### config.mk
export PLATFORM = ihp-sg13g2
export DESIGN_NAME = imm_encoder
export DESIGN_NICKNAME = d
export VERILOG_FILES = /design/src/rtl/imm_encoder.sv
export SDC_FILE = /design/constraint.sdc
export NUM_CORES = 1
export LEC_CHECK = 0
export ABC_CLOCK_PERIOD_IN_PS = 900
export BUFFER_PORTS_ARGS = -buffer_cell sg13g2_buf_1
export CORE_MARGIN = 17
export CORE_UTILIZATION = 41
export DETAILED_ROUTE_END_ITERATION = 10
export PLACE_DENSITY = 0.77
export SLEW_MARGIN = 20
export SYNTH_ARGS = -nofsm -noshare
export SYNTH_HDL_FRONTEND = slang
export SYNTH_SLANG_ARGS = --single-unit
### constraint.sdc
create_clock -name clk -period 0.9 [get_ports clk]
set_input_delay 0 -clock clk [delete_from_list [all_inputs] [get_ports clk]]
set_output_delay 0 -clock clk [all_outputs]
set_load 0.01 [all_outputs]
### src/rtl/imm_encoder.sv
// imm_encoder: packs a sign-extended immediate into ImmGen's {instr[31:20], instr[11:7]} field.
// Latency 1 cycle; in_ready = !out_valid || out_ready gives one result per cycle when drained.
// Result is held stable while out_valid && !out_ready. IMMENC_ERRCNT_EN adds a saturating err_count.
module imm_encoder (
  input  logic        clk,
  input  logic        rst_n,
  input  logic        in_valid,
  output logic        in_ready,
  input  logic [1:0]  in_immsel,
  input  logic [31:0] in_imm,
  output logic        out_valid,
  input  logic        out_ready,
  output logic [16:0] ImmOUT,
  output logic [16:0] out_mask,
  output logic        out_err
`ifdef IMMENC_ERRCNT_EN
  ,
  output logic [7:0]  err_count
`endif
);

  localparam logic [1:0] SEL_I = 2'b00;
  localparam logic [1:0] SEL_S = 2'b01;
  localparam logic [1:0] SEL_B = 2'b10;

  localparam logic [16:0] MASK_I  = 17'h1FFE0;
  localparam logic [16:0] MASK_SB = 17'h1FC1F;

  logic        out_valid_q;
  logic [16:0] imm_q, imm_d;
  logic [16:0] mask_q, mask_d;
  logic        err_q, err_d;
  logic        fits12;
  logic        fits13;
  logic        accept;

  assign in_ready  = !out_valid_q || out_ready;
  assign accept    = in_valid && in_ready;
  assign out_valid = out_valid_q;
  assign ImmOUT    = imm_q;
  assign out_mask  = mask_q;
  assign out_err   = err_q;

  // Range-check the immediate and scatter its bits into the instruction field layout.
  always_comb begin
    // Sign-extension check: all bits above the field's sign bit must match it.
    fits12 = (&in_imm[31:11]) || !(|in_imm[31:11]);
    fits13 = (&in_imm[31:12]) || !(|in_imm[31:12]);
    imm_d  = '0;
    mask_d = '0;
    err_d  = 1'b0;
    case (in_immsel)
      SEL_I: begin
        if (fits12) begin
          imm_d  = {in_imm[11:0], 5'b0};
          mask_d = MASK_I;
        end else begin
          err_d = 1'b1;
        end
      end
      SEL_S: begin
        if (fits12) begin
          imm_d  = {in_imm[11:5], 5'b0, in_imm[4:0]};
          mask_d = MASK_SB;
        end else begin
          err_d = 1'b1;
        end
      end
      SEL_B: begin
        // Branch offsets are halfword aligned; bit 0 is implicit and must be zero.
        if (fits13 && !in_imm[0]) begin
          imm_d  = {in_imm[12], in_imm[10:5], 5'b0, in_imm[4:1], in_imm[11]};
          mask_d = MASK_SB;
        end else begin
          err_d = 1'b1;
        end
      end
      default: err_d = 1'b1;
    endcase
  end

  // Output register: load on accept, drop valid on consumption, otherwise hold.
  always_ff @(posedge clk or negedge rst_n) begin
    if (!rst_n) begin
      out_valid_q <= 1'b0;
      imm_q       <= '0;
      mask_q      <= '0;
      err_q       <= 1'b0;
    end else if (accept) begin
      out_valid_q <= 1'b1;
      imm_q       <= imm_d;
      mask_q      <= mask_d;
      err_q       <= err_d;
    end else if (out_ready) begin
      out_valid_q <= 1'b0;
    end
  end

`ifdef IMMENC_ERRCNT_EN
  logic [7:0] err_count_q;

  assign err_count = err_count_q;

  // Count accepted unencodable requests, saturating at all-ones.
  always_ff @(posedge clk or negedge rst_n) begin
    if (!rst_n) begin
      err_count_q <= '0;
    end else if (accept && err_d && (err_count_q != 8'hFF)) begin
      err_count_q <= err_count_q + 8'd1;
    end
  end
`endif

endmodule

Yosys cells after proc, flatten, opt, wreduce, memory -nomap -nowiden:

Cells that the tools add are included.

* input bits: 38
* register bits after elaboration: 36

* reduce and logical (&&, ||, !) cells: 16
* equality and inequality tests: 2
* multiplexer cells: 13

Operator list (count)
* 17-bit 2-to-1 mux: 6
* 17-bit case mux with 3 select lines: 2
* 21-bit AND reduction: 1
* 21-bit OR reduction: 1
* 20-bit AND reduction: 1
* 20-bit OR reduction: 1
* 1-bit zero test: 4
* 1-bit 2-to-1 mux: 4
* 1-bit logical OR: 3
* 2-bit by 1-bit equality test with 1-bit output (second input constant): 1
* 2-bit equality test (second input constant): 1
* 1-bit logical AND: 2
* 2-bit zero test: 1
* 1-bit case mux with 2 select lines: 1
* 2-bit nonzero test: 1
* 2-bit OR reduction: 1

Logic depth before layout (Yosys ltp):

Gate-level depths: netlist of run 1.

* depth in word-level cells: 6
* mapped depth: 6
* depth with buffers taken out: 5

Worst setup path before layout of run 1:

OpenSTA, ideal clock, no wires.

* kind: input port to flip-flop
* start point: input port in_imm[12]
* end point: register imm_q[10] (netlist: ImmOUT[10])
* setup slack: -0.088 ns
* cell stages on the path: 5
* arrival: 0.870 ns
* data required time: 0.782 ns
* buffers on the path: 0
* setup time: 0.118 ns
* cells stage by stage: or4_2 nor3_2 a221oi_1 nor4_2 a21o_1

* word-level cells in the longest chain between the ends: 6
* elaborated cells between the ends (all ways): 13
* classes of those cells: mux (4); reduce/logical (9)

Ends and longest elaborated chain
* start, declared: RTL line 10 `input logic [31:0] in_imm,`
* 20-bit OR reduction: RTL line 48 `fits13 = (&in_imm[31:12]) || !(|in_imm[31:12]);`
* 1-bit zero test: RTL line 48
* 1-bit logical OR: RTL line 48
* 1-bit logical AND: RTL line 71 `if (fits13 && !in_imm[0]) begin`
* 17-bit 2-to-1 mux: RTL line 71
* 17-bit case mux with 3 select lines *: RTL line 52 `case (in_immsel)`
* end signal, assigned: RTL line 91 `imm_q <= imm_d;`
* end, declared: RTL line 30 `logic [16:0] imm_q, imm_d;`

Mark *: on every way between the ends. The rest lies on a longest branch, timed or not.
A chain may end at the register's enable or synchronous reset.

Worst setup path after layout of run 1:

* start point: input port in_valid
* end point: register imm_q[11] (netlist: ImmOUT[11])

* word-level cells in the longest chain between the ends: 1

Ends and longest elaborated chain
* start, declared: RTL line 7 `input logic in_valid,`
* 1-bit logical AND: RTL line 38 `assign accept = in_valid && in_ready;`

Every way passes these cells.

==> flow_summary_export.csv, run 1 <==
group,metric,value,unit
logic_synthesis,synthSimpleGateAreaFrac,0.282,
drt,post_drt_via_cell_ratio,5.44,
drt,wl_per_cell,23.7,microns
global_routing,grt_pass1_wl,8270,microns
drt,drcViolationCount,0,
placed_design,hpwlAfterDp,4510,microns
drt,via_count,1218,
placed_design,place_area,2810,sq um
clock_network,root_buffer,"buf_4",
floorplan,taps,0,
sta,rsz0062_at_grt,"true",
sta,setup_tns,0,ps
logic_synthesis,synthMuxAreaShare,0,
drt,drtPass1Iterations,4,
floorplan,initial_core_util,0.441,
global_routing,grt_max_degree,9,
clock_network,clk_path_buf_depth,2,
logic_synthesis,yosysSeqAreaShare,0.496,
final_layout,drive_gt1_frac,0.147,
logic_synthesis,synth.top_cell.area_share,0.496,
logic_synthesis,yosysMostFrequentCell,"dfrbpq_1",
clock_network,clk_pin_slew_worst_paths,40,ps
floorplan,die_area,11400,sq um
logic_synthesis,ys_ff_latch,22,
floorplan,rows,18,
placed_design,gp_congestion,0.594,
drt,drt_wl_total,5320,microns
setup_path,path_max_fanout,8,
floorplan,die_w,107,microns
logic_synthesis,synth_top_cell_by_area,"dfrbpq_1",
power,vdd_drop_max,0.00372,V
global_routing,grt_remaining_overflow,0,
min_path,holdPathStages,3,
setup_path,start_kind,"primary input",
floorplan,dieHeight,107,microns
global_routing,grtUsageTotal,0.0651,
status,status,"completed",
logic_synthesis,syn_area,2170,sq um
clock_network,clock_latency,190,ps
setup_path,slowest_delay,340,ps
sta,clock.fmax,1140,MHz
logic_synthesis,netlist_instances,130,
setup_path,r2r.worst_path.cells,5,
clock_network,postCtsSetupBuffers,0,
drt,ant_nets,0,
power,p_seq_frac,0.677,
logic_synthesis,synth_common_cells,"22 x dfrbpq_1, 18 x buf_1, 13 x a21o_1, 13 x and2_1, 10 x nand2_1",
sta,setup_viol,0,
power,swShare,0.167,
floorplan,core,4930,sq um
sta,tightest_slew,238,ps
sta,drv_fanout,0,
clock_network,cts_tree,"done",
placed_design,port_buffers,74,
clock_network,clock-sinks,22,
setup_path,cpMaxStageDelayCell,"dlygate4sd3_1",
final_layout,stdcell_area,3070,sq um
power,power_density,651,nW/um^2
setup_path,cp_data_required_time,970,ps
sta,hold_viol_final,0,
sta,maxSlewViolCount,0,
global_routing,first_global_vias,1286,
power,pwr-share-clk,0.210,
floorplan,top_level_ports,75,
logic_synthesis,synth_nets,168,
sta,hold_ws,3.00,ps
logic_synthesis,ys_warn_count,1,
logic_synthesis,synth_compound_area_frac,0.152,
clock_network,cts_buffers,5,
final_layout,n_antenna_cell,0,
setup_path,endpoint_kind,"flip-flop",
power,combinationalPowerShare,0.113,
setup_path,path_class,"primary input to flip-flop",
clock_network,h-tree-depth,2,
logic_synthesis,yosys-top-cells-area,"dfrbpq_1 50%, a21o_1 7.6%, buf_1 6.0%",
logic_synthesis,synth_area_per_cell,16.7,sq um
logic_synthesis,ys.flop_type,"dfrbpq_1",
sta,clock-skew-final,3.22,ps
flow_run,cap_violations,0,
final_layout,fin_util,0.622,
setup_path,crit_arrival,950,ps
power,p_leak,0.136,uW
min_path,hold_class,"primary input to flip-flop",
sta,post-route-min-period,876,ps
power,switchingPower,335,uW
drt,drtIter0Drc,82,
logic_synthesis,synth-xor-area-share,0,
setup_path,crit_chain,"dlygate4sd3_1 > buf_1 > nand2_2 > nor4_2 > buf_8 > a21o_1",
global_routing,antenna_found_initial,0,
final_layout,area_growth,41.2,%
power,intPower,1660,uW
sta,fin_crit_sh,0.973,
logic_synthesis,synth_comb_area_leader,"simple AND/OR/NAND/NOR gates",
logic_synthesis,synth_cell_types,24,
final_layout,nets,262,
sta,relSlewSlack,0.905,
[path summary, 6_finish.rpt]
check	from	to	slack (ps)
max	in_valid	ImmOUT[11]	20
min	in_imm[4]	ImmOUT[4]	3
max reg2reg	out_valid	ImmOUT[11]	30
min reg2reg	ImmOUT[1]	ImmOUT[1]	290
max in group asynchronous	rst_n	out_mask[4]	540
min in group asynchronous	rst_n	ImmOUT[4]	150
[area by class of cell]
type,count,area (sq um)
inverters,4,21.8
clock inverters,2,10.9
multi-input cells,86,949
repair buffers,105,936
clock buffers,5,72.6
fillers,257,1860
flip-flops and latches,22,1080
[critical path, delay by kind of cell]
| kind | cells | cell delay, ps |
|---|---|---|
| AOI/OAI and AO/OA | 1 | 100 |
| buffers and inverters | 3 | 550 |
| and+or+nand+nor | 2 | 290 |
[layout by cell type, fill, tap and decap left out, types with 3 or more instances in the layout]
cell           count
nor2_1             4
and2_1            12
a21oi_1            4
buf_2              9
a21o_1            13
nor4_2             5
buf_8              4
o21ai_1            3
buf_1             85
buf_4              5
nand4_1            6
dlygate4sd3_1      6
nand2_1           10
nor3_2             3
inv_1              6
dfrbpq_1          22
a22oi_1            8
[flip-flops by register name, indices dropped and copies added, names as in the netlist]
register and flops:
ImmOUT 17, out_mask 3, out_err 1, out_valid 1
[power groups by stage]
stage | combinational [uW] | clock (uW) | sequential [uW]
after floorplan | 69.3 | 0 | 1370
after global placement | 186 | 0 | 1370
after global routing | 249 | 464 | 1350
after CTS | 210 | 434 | 1350
final | 225 | 420 | 1350
after detailed placement | 193 | 0 | 1370
[timing repair]
| item | in CTS | in global routing |
|---|---|---|
| gates resized for setup | 0 | 12 |
| endpoints found under the hold margin | 6 | 0 |
| setup endpoints to repair | 0 | 18 |
| hold buffers | 6 | 0 |
[metrics by stage]
stage	power, uW	setup slack (ps)	std cells
after floorplan	1440	-59.4	130
after global placement	1550	-140	211
after detailed placement	1560	-184	211
after CTS	2000	9.90	224
after global routing	2070	-32.5	224
final	2000	24.4	224
[metal layers]
layer	wire length (microns)	share of wire	GRT usage	up-vias
Metal3	2400	0.45	0.0997	15
Metal2	2860	0.54	0.169	548
Metal1	-	-	-	653
Metal4	51	0.0096	0	2
Metal5	2	0.00038	0	-
[kinds of logic (layout without fill, tap and decap cells)]
| family | Yosys count | after routing |
|---|---|---|
| buf+inv | 22 | 116 |
| compound gates | 29 | 29 |
| simple gates | 57 | 57 |
| flops | 22 | 22 |
Power figures use the tool's default switching activity.
==> run 2: changes to the inputs <==
Settings changed: PLACE_DENSITY 0.77 to not set, PLACE_DENSITY_LB_ADDON set to 0.3.
==> run 2 against run 1 <==
Worst hold slack gained 9.7 ps; via count grew 5.4%; the flow now finishes with violations (setup timing); highest routed layer is now Metal4; flip-flop and latch count is the same; core utilization grew 2.7 points; clock power is essentially flat; clock skew grew 0.93 ps; final area grew 4.4%; critical path depth grew 1; cell count grew 4.9%.
==> flow_summary_export.csv, run 2 (synthesis results as in run 1) <==
group,metric,value,unit
drt,drtPass1Iterations,4,
drt,drtIter0Drc,70,
floorplan,taps,0,
sta,setup_ws,-3.34,ps
sta,hold_ws,12.7,ps
sta,drv_fanout,0,
sta,clock-skew-final,4.15,ps
sta,rsz0062_at_grt,"true",
sta,maxSlewViolCount,0,
final_layout,drive_gt1_frac,0.166,
power,p_leak,0.128,uW
sta,fin_crit_sh,1.00,
drt,drcViolationCount,0,
placed_design,hpwlAfterDp,4550,microns
setup_path,cp.depth,7,
setup_path,cpMaxStageDelayCell,"or4_2",
power,vdd_drop_max,0.00402,V
drt,via_count,1284,
power,switchingPower,339,uW
global_routing,antenna_found_initial,0,
power,power,2010,uW
drt,ant_nets,0,
sta,relSlewSlack,0.915,
drt,drt_wl_total,5690,microns
final_layout,final_cell_mix,"86 x buf_1, 22 x dfrbpq_1, 13 x and2_1, 13 x a21o_1, 13 x buf_2",
clock_network,h-tree-depth,2,
floorplan,die_area,11400,sq um
global_routing,first_global_vias,1327,
global_routing,grt_max_degree,9,
setup_path,cp_common_cell,"buf_8",
sta,post-route-min-period,903,ps
power,combinationalPowerShare,0.119,
setup_path,crit_arrival,970,ps
sta,clock.fmax,1110,MHz
setup_path,slowest_delay,270,ps
clock_network,cts_tree,"done",
drt,post_drt_via_cell_ratio,5.46,
power,p_seq_frac,0.672,
placed_design,gp_congestion,0.566,
min_path,holdPathStages,3,
final_layout,largest_reg_flops,17,
power,intPower,1670,uW
setup_path,r2r.worst_path.cells,5,
setup_path,critPathTopFamily,"simple AND/OR/NAND/NOR gates",
final_layout,nets,273,
clock_network,clock_latency,190,ps
clock_network,clk_path_buf_depth,2,
floorplan,core,4930,sq um
clock_network,root_buffer,"buf_4",
floorplan,initial_core_util,0.441,
global_routing,grt_pass1_wl,8470,microns
global_routing,grt_remaining_overflow,0,
setup_path,path_class,"primary input to flip-flop",
global_routing,grtUsageTotal,0.0682,
floorplan,top_level_ports,75,
setup_path,cp.buffers_inverters,2,
setup_path,crit_chain,"buf_8 > or4_2 > nor3_2 > a221oi_1 > nor4_2 > buf_8 > a21o_1",
power,power_density,629,nW/um^2
floorplan,dieHeight,107,microns
setup_path,cp_data_required_time,970,ps
drt,wl_per_cell,24.2,microns
flow_run,cap_violations,0,
floorplan,rows,18,
sta,hold_viol_final,0,
status,violations,"setup timing",
placed_design,port_buffers,74,
clock_network,clk_pin_slew_worst_paths,40,ps
power,swShare,0.169,
final_layout,layout_commonest_cell,"buf_1",
status,status,"finished, violations left",
setup_path,start_kind,"primary input",
clock_network,clock-sinks,22,
final_layout,n_antenna_cell,0,
setup_path,endpoint_kind,"flip-flop",
sta,tightest_slew,212,ps
setup_path,path_max_fanout,8,
floorplan,die_w,107,microns
power,pwr-share-clk,0.209,
min_path,hold_class,"primary input to flip-flop",
sta,setup_viol,2,
clock_network,cts_buffers,5,
final_layout,area_growth,47.3,%
run 2: power by group through the flow:
stage,Sequential (uW),Clock [uW],Combinational [uW]
detailed placement,1370,0,193
global route,1350,471,263
CTS,1350,436,219
finish,1350,420,239
global placement,1370,0,185
floorplan,1370,0,69.3
run 2: final timing paths:
| kind | startpoint | to | slack (ps) |
|---|---|---|---|
| worst max-delay path | in_imm[26] | ImmOUT[11] | -3 |
| worst min-delay path | in_imm[4] | ImmOUT[4] | 10 |
| worst max register to register | out_valid | ImmOUT[11] | 10 |
| worst min register to register | out_err | out_err | 290 |
| max in group asynchronous | rst_n | ImmOUT[9] | 480 |
| min in group asynchronous | rst_n | ImmOUT[6] | 140 |
run 2: routing by layer:
| layer | routed length (microns) | GRT usage | part of all wire |
|---|---|---|---|
| Metal2 | 3160 | 0.191 | 0.55 |
| Metal3 | 2310 | 0.0938 | 0.41 |
| Metal5 | 0 | 0 | 0 |
| Metal4 | 225 | 0 | 0.040 |
run 2: tightest hold or removal path: cells and delay by family:
kind / cells / cell delay [ps]
AOI/OAI and AO/OA: 1 / 50
buffers and inverters: 1 / 70
and+or+nand+nor: 1 / 40
run 2: final cells by class:
| type | count | area, sq um |
|---|---|---|
| clock buffers | 5 | 72.6 |
| repair buffers | 116 | 1060 |
| inverters | 4 | 21.8 |
| flip-flops and latches | 22 | 1080 |
| multi-input cells | 86 | 958 |
| clock inverters | 2 | 10.9 |
| fillers | 256 | 1730 |
run 2: repair_timing:
| action | in CTS | in global routing |
|---|---|---|
| setup endpoints to repair | 0 | 20 |
| resized for setup | 0 | 19 |
| hold endpoints to repair | 10 | 0 |
| hold buffers | 10 | 0 |
| setup buffers | 0 | 6 |
run 2: through the flow:
stage	setup TNS, ps	utilization	worst slack (ps)	instance area [sq um]	instances
6_report	-5.50	0.649	-3.34	3200	235
5_1_grt	-709	0.649	-66.4	3200	235
4_1_cts	0	0.620	11.4	3060	229
3_5_place_dp	-3460	0.570	-192	2810	212
3_3_place_gp	-2650	0.570	-150	2810	212
2_1_floorplan	-482	-	-59.4	2180	130
==> run 3: changes to the inputs <==
Settings changed: ABC_CLOCK_PERIOD_IN_PS 900 to 850, CORE_UTILIZATION 41 to 46.
Clock period 0.9 ns to 0.85 ns, I/O delays scaled along.
==> run 3 against run 2 <==
The flow still finishes with violations (setup timing); worst setup slack got worse by 37 ps; clock power fell by 17%; sequential share of layout area rose by 0.42 points; non-clock buffer count rose by 8; critical endpoint is now ImmOUT[12]; largest power group unchanged; highest routed layer unchanged.
==> flow_summary_export.csv, run 3 (synthesis results as in run 1) <==
group,metric,value,unit
sta,tightest_slew,211,ps
floorplan,rows,17,
sta,relSlewSlack,0.916,
power,power,2020,uW
power,power_density,640,nW/um^2
floorplan,initial_core_util,0.496,
drt,via_count,1321,
sta,clock-skew-final,4.80,ps
sta,setup_viol,14,
final_layout,n_antenna_cell,0,
global_routing,grt_pass1_wl,8950,microns
drt,drtPass1Iterations,4,
drt,wl_per_cell,23.4,microns
final_layout,fill_cells,212,
clock_network,h-tree-depth,2,
sta,clock.fmax,1120,MHz
placed_design,hpwlAfterDp,4810,microns
final_layout,largest_reg_flops,17,
drt,dr_wl_metal3,2260,microns
placed_design,dpl_worst_slack,-259,ps
final_layout,final_cell_mix,"102 x buf_1, 22 x dfrbpq_1, 13 x and2_1, 13 x a21o_1",
setup_path,path_class,"flip-flop to flip-flop",
setup_path,r2r.worst_path.cells,5,
setup_path,critPathLaunch,"out_valid",
min_path,holdPathStages,3,
drt,drcViolationCount,0,
global_routing,antenna_found_initial,0,
floorplan,dieHeight,103,microns
setup_path,cp.depth,5,
clock_network,clk_path_buf_depth,2,
global_routing,grt_max_degree,9,
final_layout,drive_gt1_frac,0.123,
drt,ant_nets,0,
setup_path,timing.rr.start,"out_valid",
final_layout,area_growth,45.5,%
setup_path,crit_arrival,980,ps
sta,setup_ws,-40.0,ps
setup_path,cp_data_required_time,940,ps
sta,drv_fanout,0,
global_routing,grt_remaining_overflow,0,
setup_path,slowest_delay,190,ps
sta,hold_viol_final,0,
setup_path,endpoint_kind,"flip-flop",
drt,drt-metal2-wl,3100,microns
floorplan,die_w,103,microns
placed_design,gp_congestion,0.555,
min_path,hold_class,"primary input to flip-flop",
setup_path,critPathTopFamily,"simple AND/OR/NAND/NOR gates",
sta,rsz0062_at_grt,"true",
clock_network,clk_pin_slew_worst_paths,60,ps
final_layout,nets,281,
final_layout,layout_commonest_cell,"buf_1",
floorplan,taps,0,
clock_network,cts_tree,"done",
setup_path,cp.buffers_inverters,1,
clock_network,clock_latency,200,ps
setup_path,crit_chain,"nand2b_1 > nand2_2 > nor4_2 > buf_4 > a21o_1",
drt,post_drt_via_cell_ratio,5.44,
sta,maxSlewViolCount,0,
drt,drtIter0Drc,71,
setup_path,path_max_fanout,8,
sta,post-route-min-period,890,ps
power,vdd_drop_max,0.00366,V
floorplan,top_level_ports,75,
sta,fin_crit_sh,1.05,
min_path,worstHoldStart,"in_imm[0]",
drt,drt_wl_total,5680,microns
power,p_leak,0.0947,uW
clock_network,clock-sinks,22,
placed_design,port_buffers,74,
floorplan,core,4380,sq um
global_routing,grtUsageTotal,0.0760,
clock_network,cts_buffers,5,
clock_network,root_buffer,"buf_2",
status,status,"finished, violations left",
floorplan,die_area,10600,sq um
setup_path,start_kind,"flip-flop",
global_routing,first_global_vias,1365,
setup_path,cpMaxStageDelayCell,"dfrbpq_1",
status,violations,"setup timing",
flow_run,cap_violations,0,
drt,wl_metal4,323,microns
run 3: what timing repair did:
action,4_1_cts,5_1_grt
setup buffers,2,3
resized for setup,3,5
endpoints found under the setup margin,17,21
gates cloned,0,0
hold buffers,10,1
endpoints found under the hold margin,10,1
pin swaps,4,6
run 3: routing by layer:
layer   up-vias  part of all wire  global-route usage
Metal1      693                 -                   -
Metal2      571              0.55               0.213
Metal3       57              0.40               0.102
Metal4        0             0.057             0.00555
Metal5        -                 0                   0
run 3: final timing paths:
kind | end | slack (ps)
min reg2reg | ImmOUT[1] | 300
max in group asynchronous | out_err | 450
min in group asynchronous | ImmOUT[4] | 120
max | ImmOUT[12] | -40
min | ImmOUT[5] | 80
max reg2reg | ImmOUT[12] | -40
run 3: per-stage QoR:
step	cell area (sq um)	hold slack, ps	utilization	setup TNS (ps)	std cells
CTS	3120	2.18	0.712	-333	240
global route	3160	85.0	0.722	-1410	243
global placement	2860	184	0.654	-3080	221
detailed placement	2860	187	0.654	-4170	221
floorplan	2180	96.8	-	-1230	130
finish	3160	83.0	0.722	-317	243
run 3: worst reg2reg max path: stages, from the launching register on:
cell and delay, ps:
dfrbpq_1 190, nand2b_1 70, nand2_2 110, nor4_2 150, buf_4 150, a21o_1 110
run 3: layout make-up:
class                      instances  area, sq um  area share
multi-input combinational         86          951       0.301
timing repair buffer             124         1060       0.334
inverter                           4         21.8     0.00688
clock buffer                       5         45.4      0.0143
sequential                        22         1080       0.341
clock inverter                     2         10.9     0.00344
run 3: power breakdown:
| group | switching [uW] | internal, uW |
|---|---|---|
| Combinational | 131 | 124 |
| Sequential | 11.3 | 1410 |
| Clock | 222 | 125 |
| Total | 364 | 1660 |
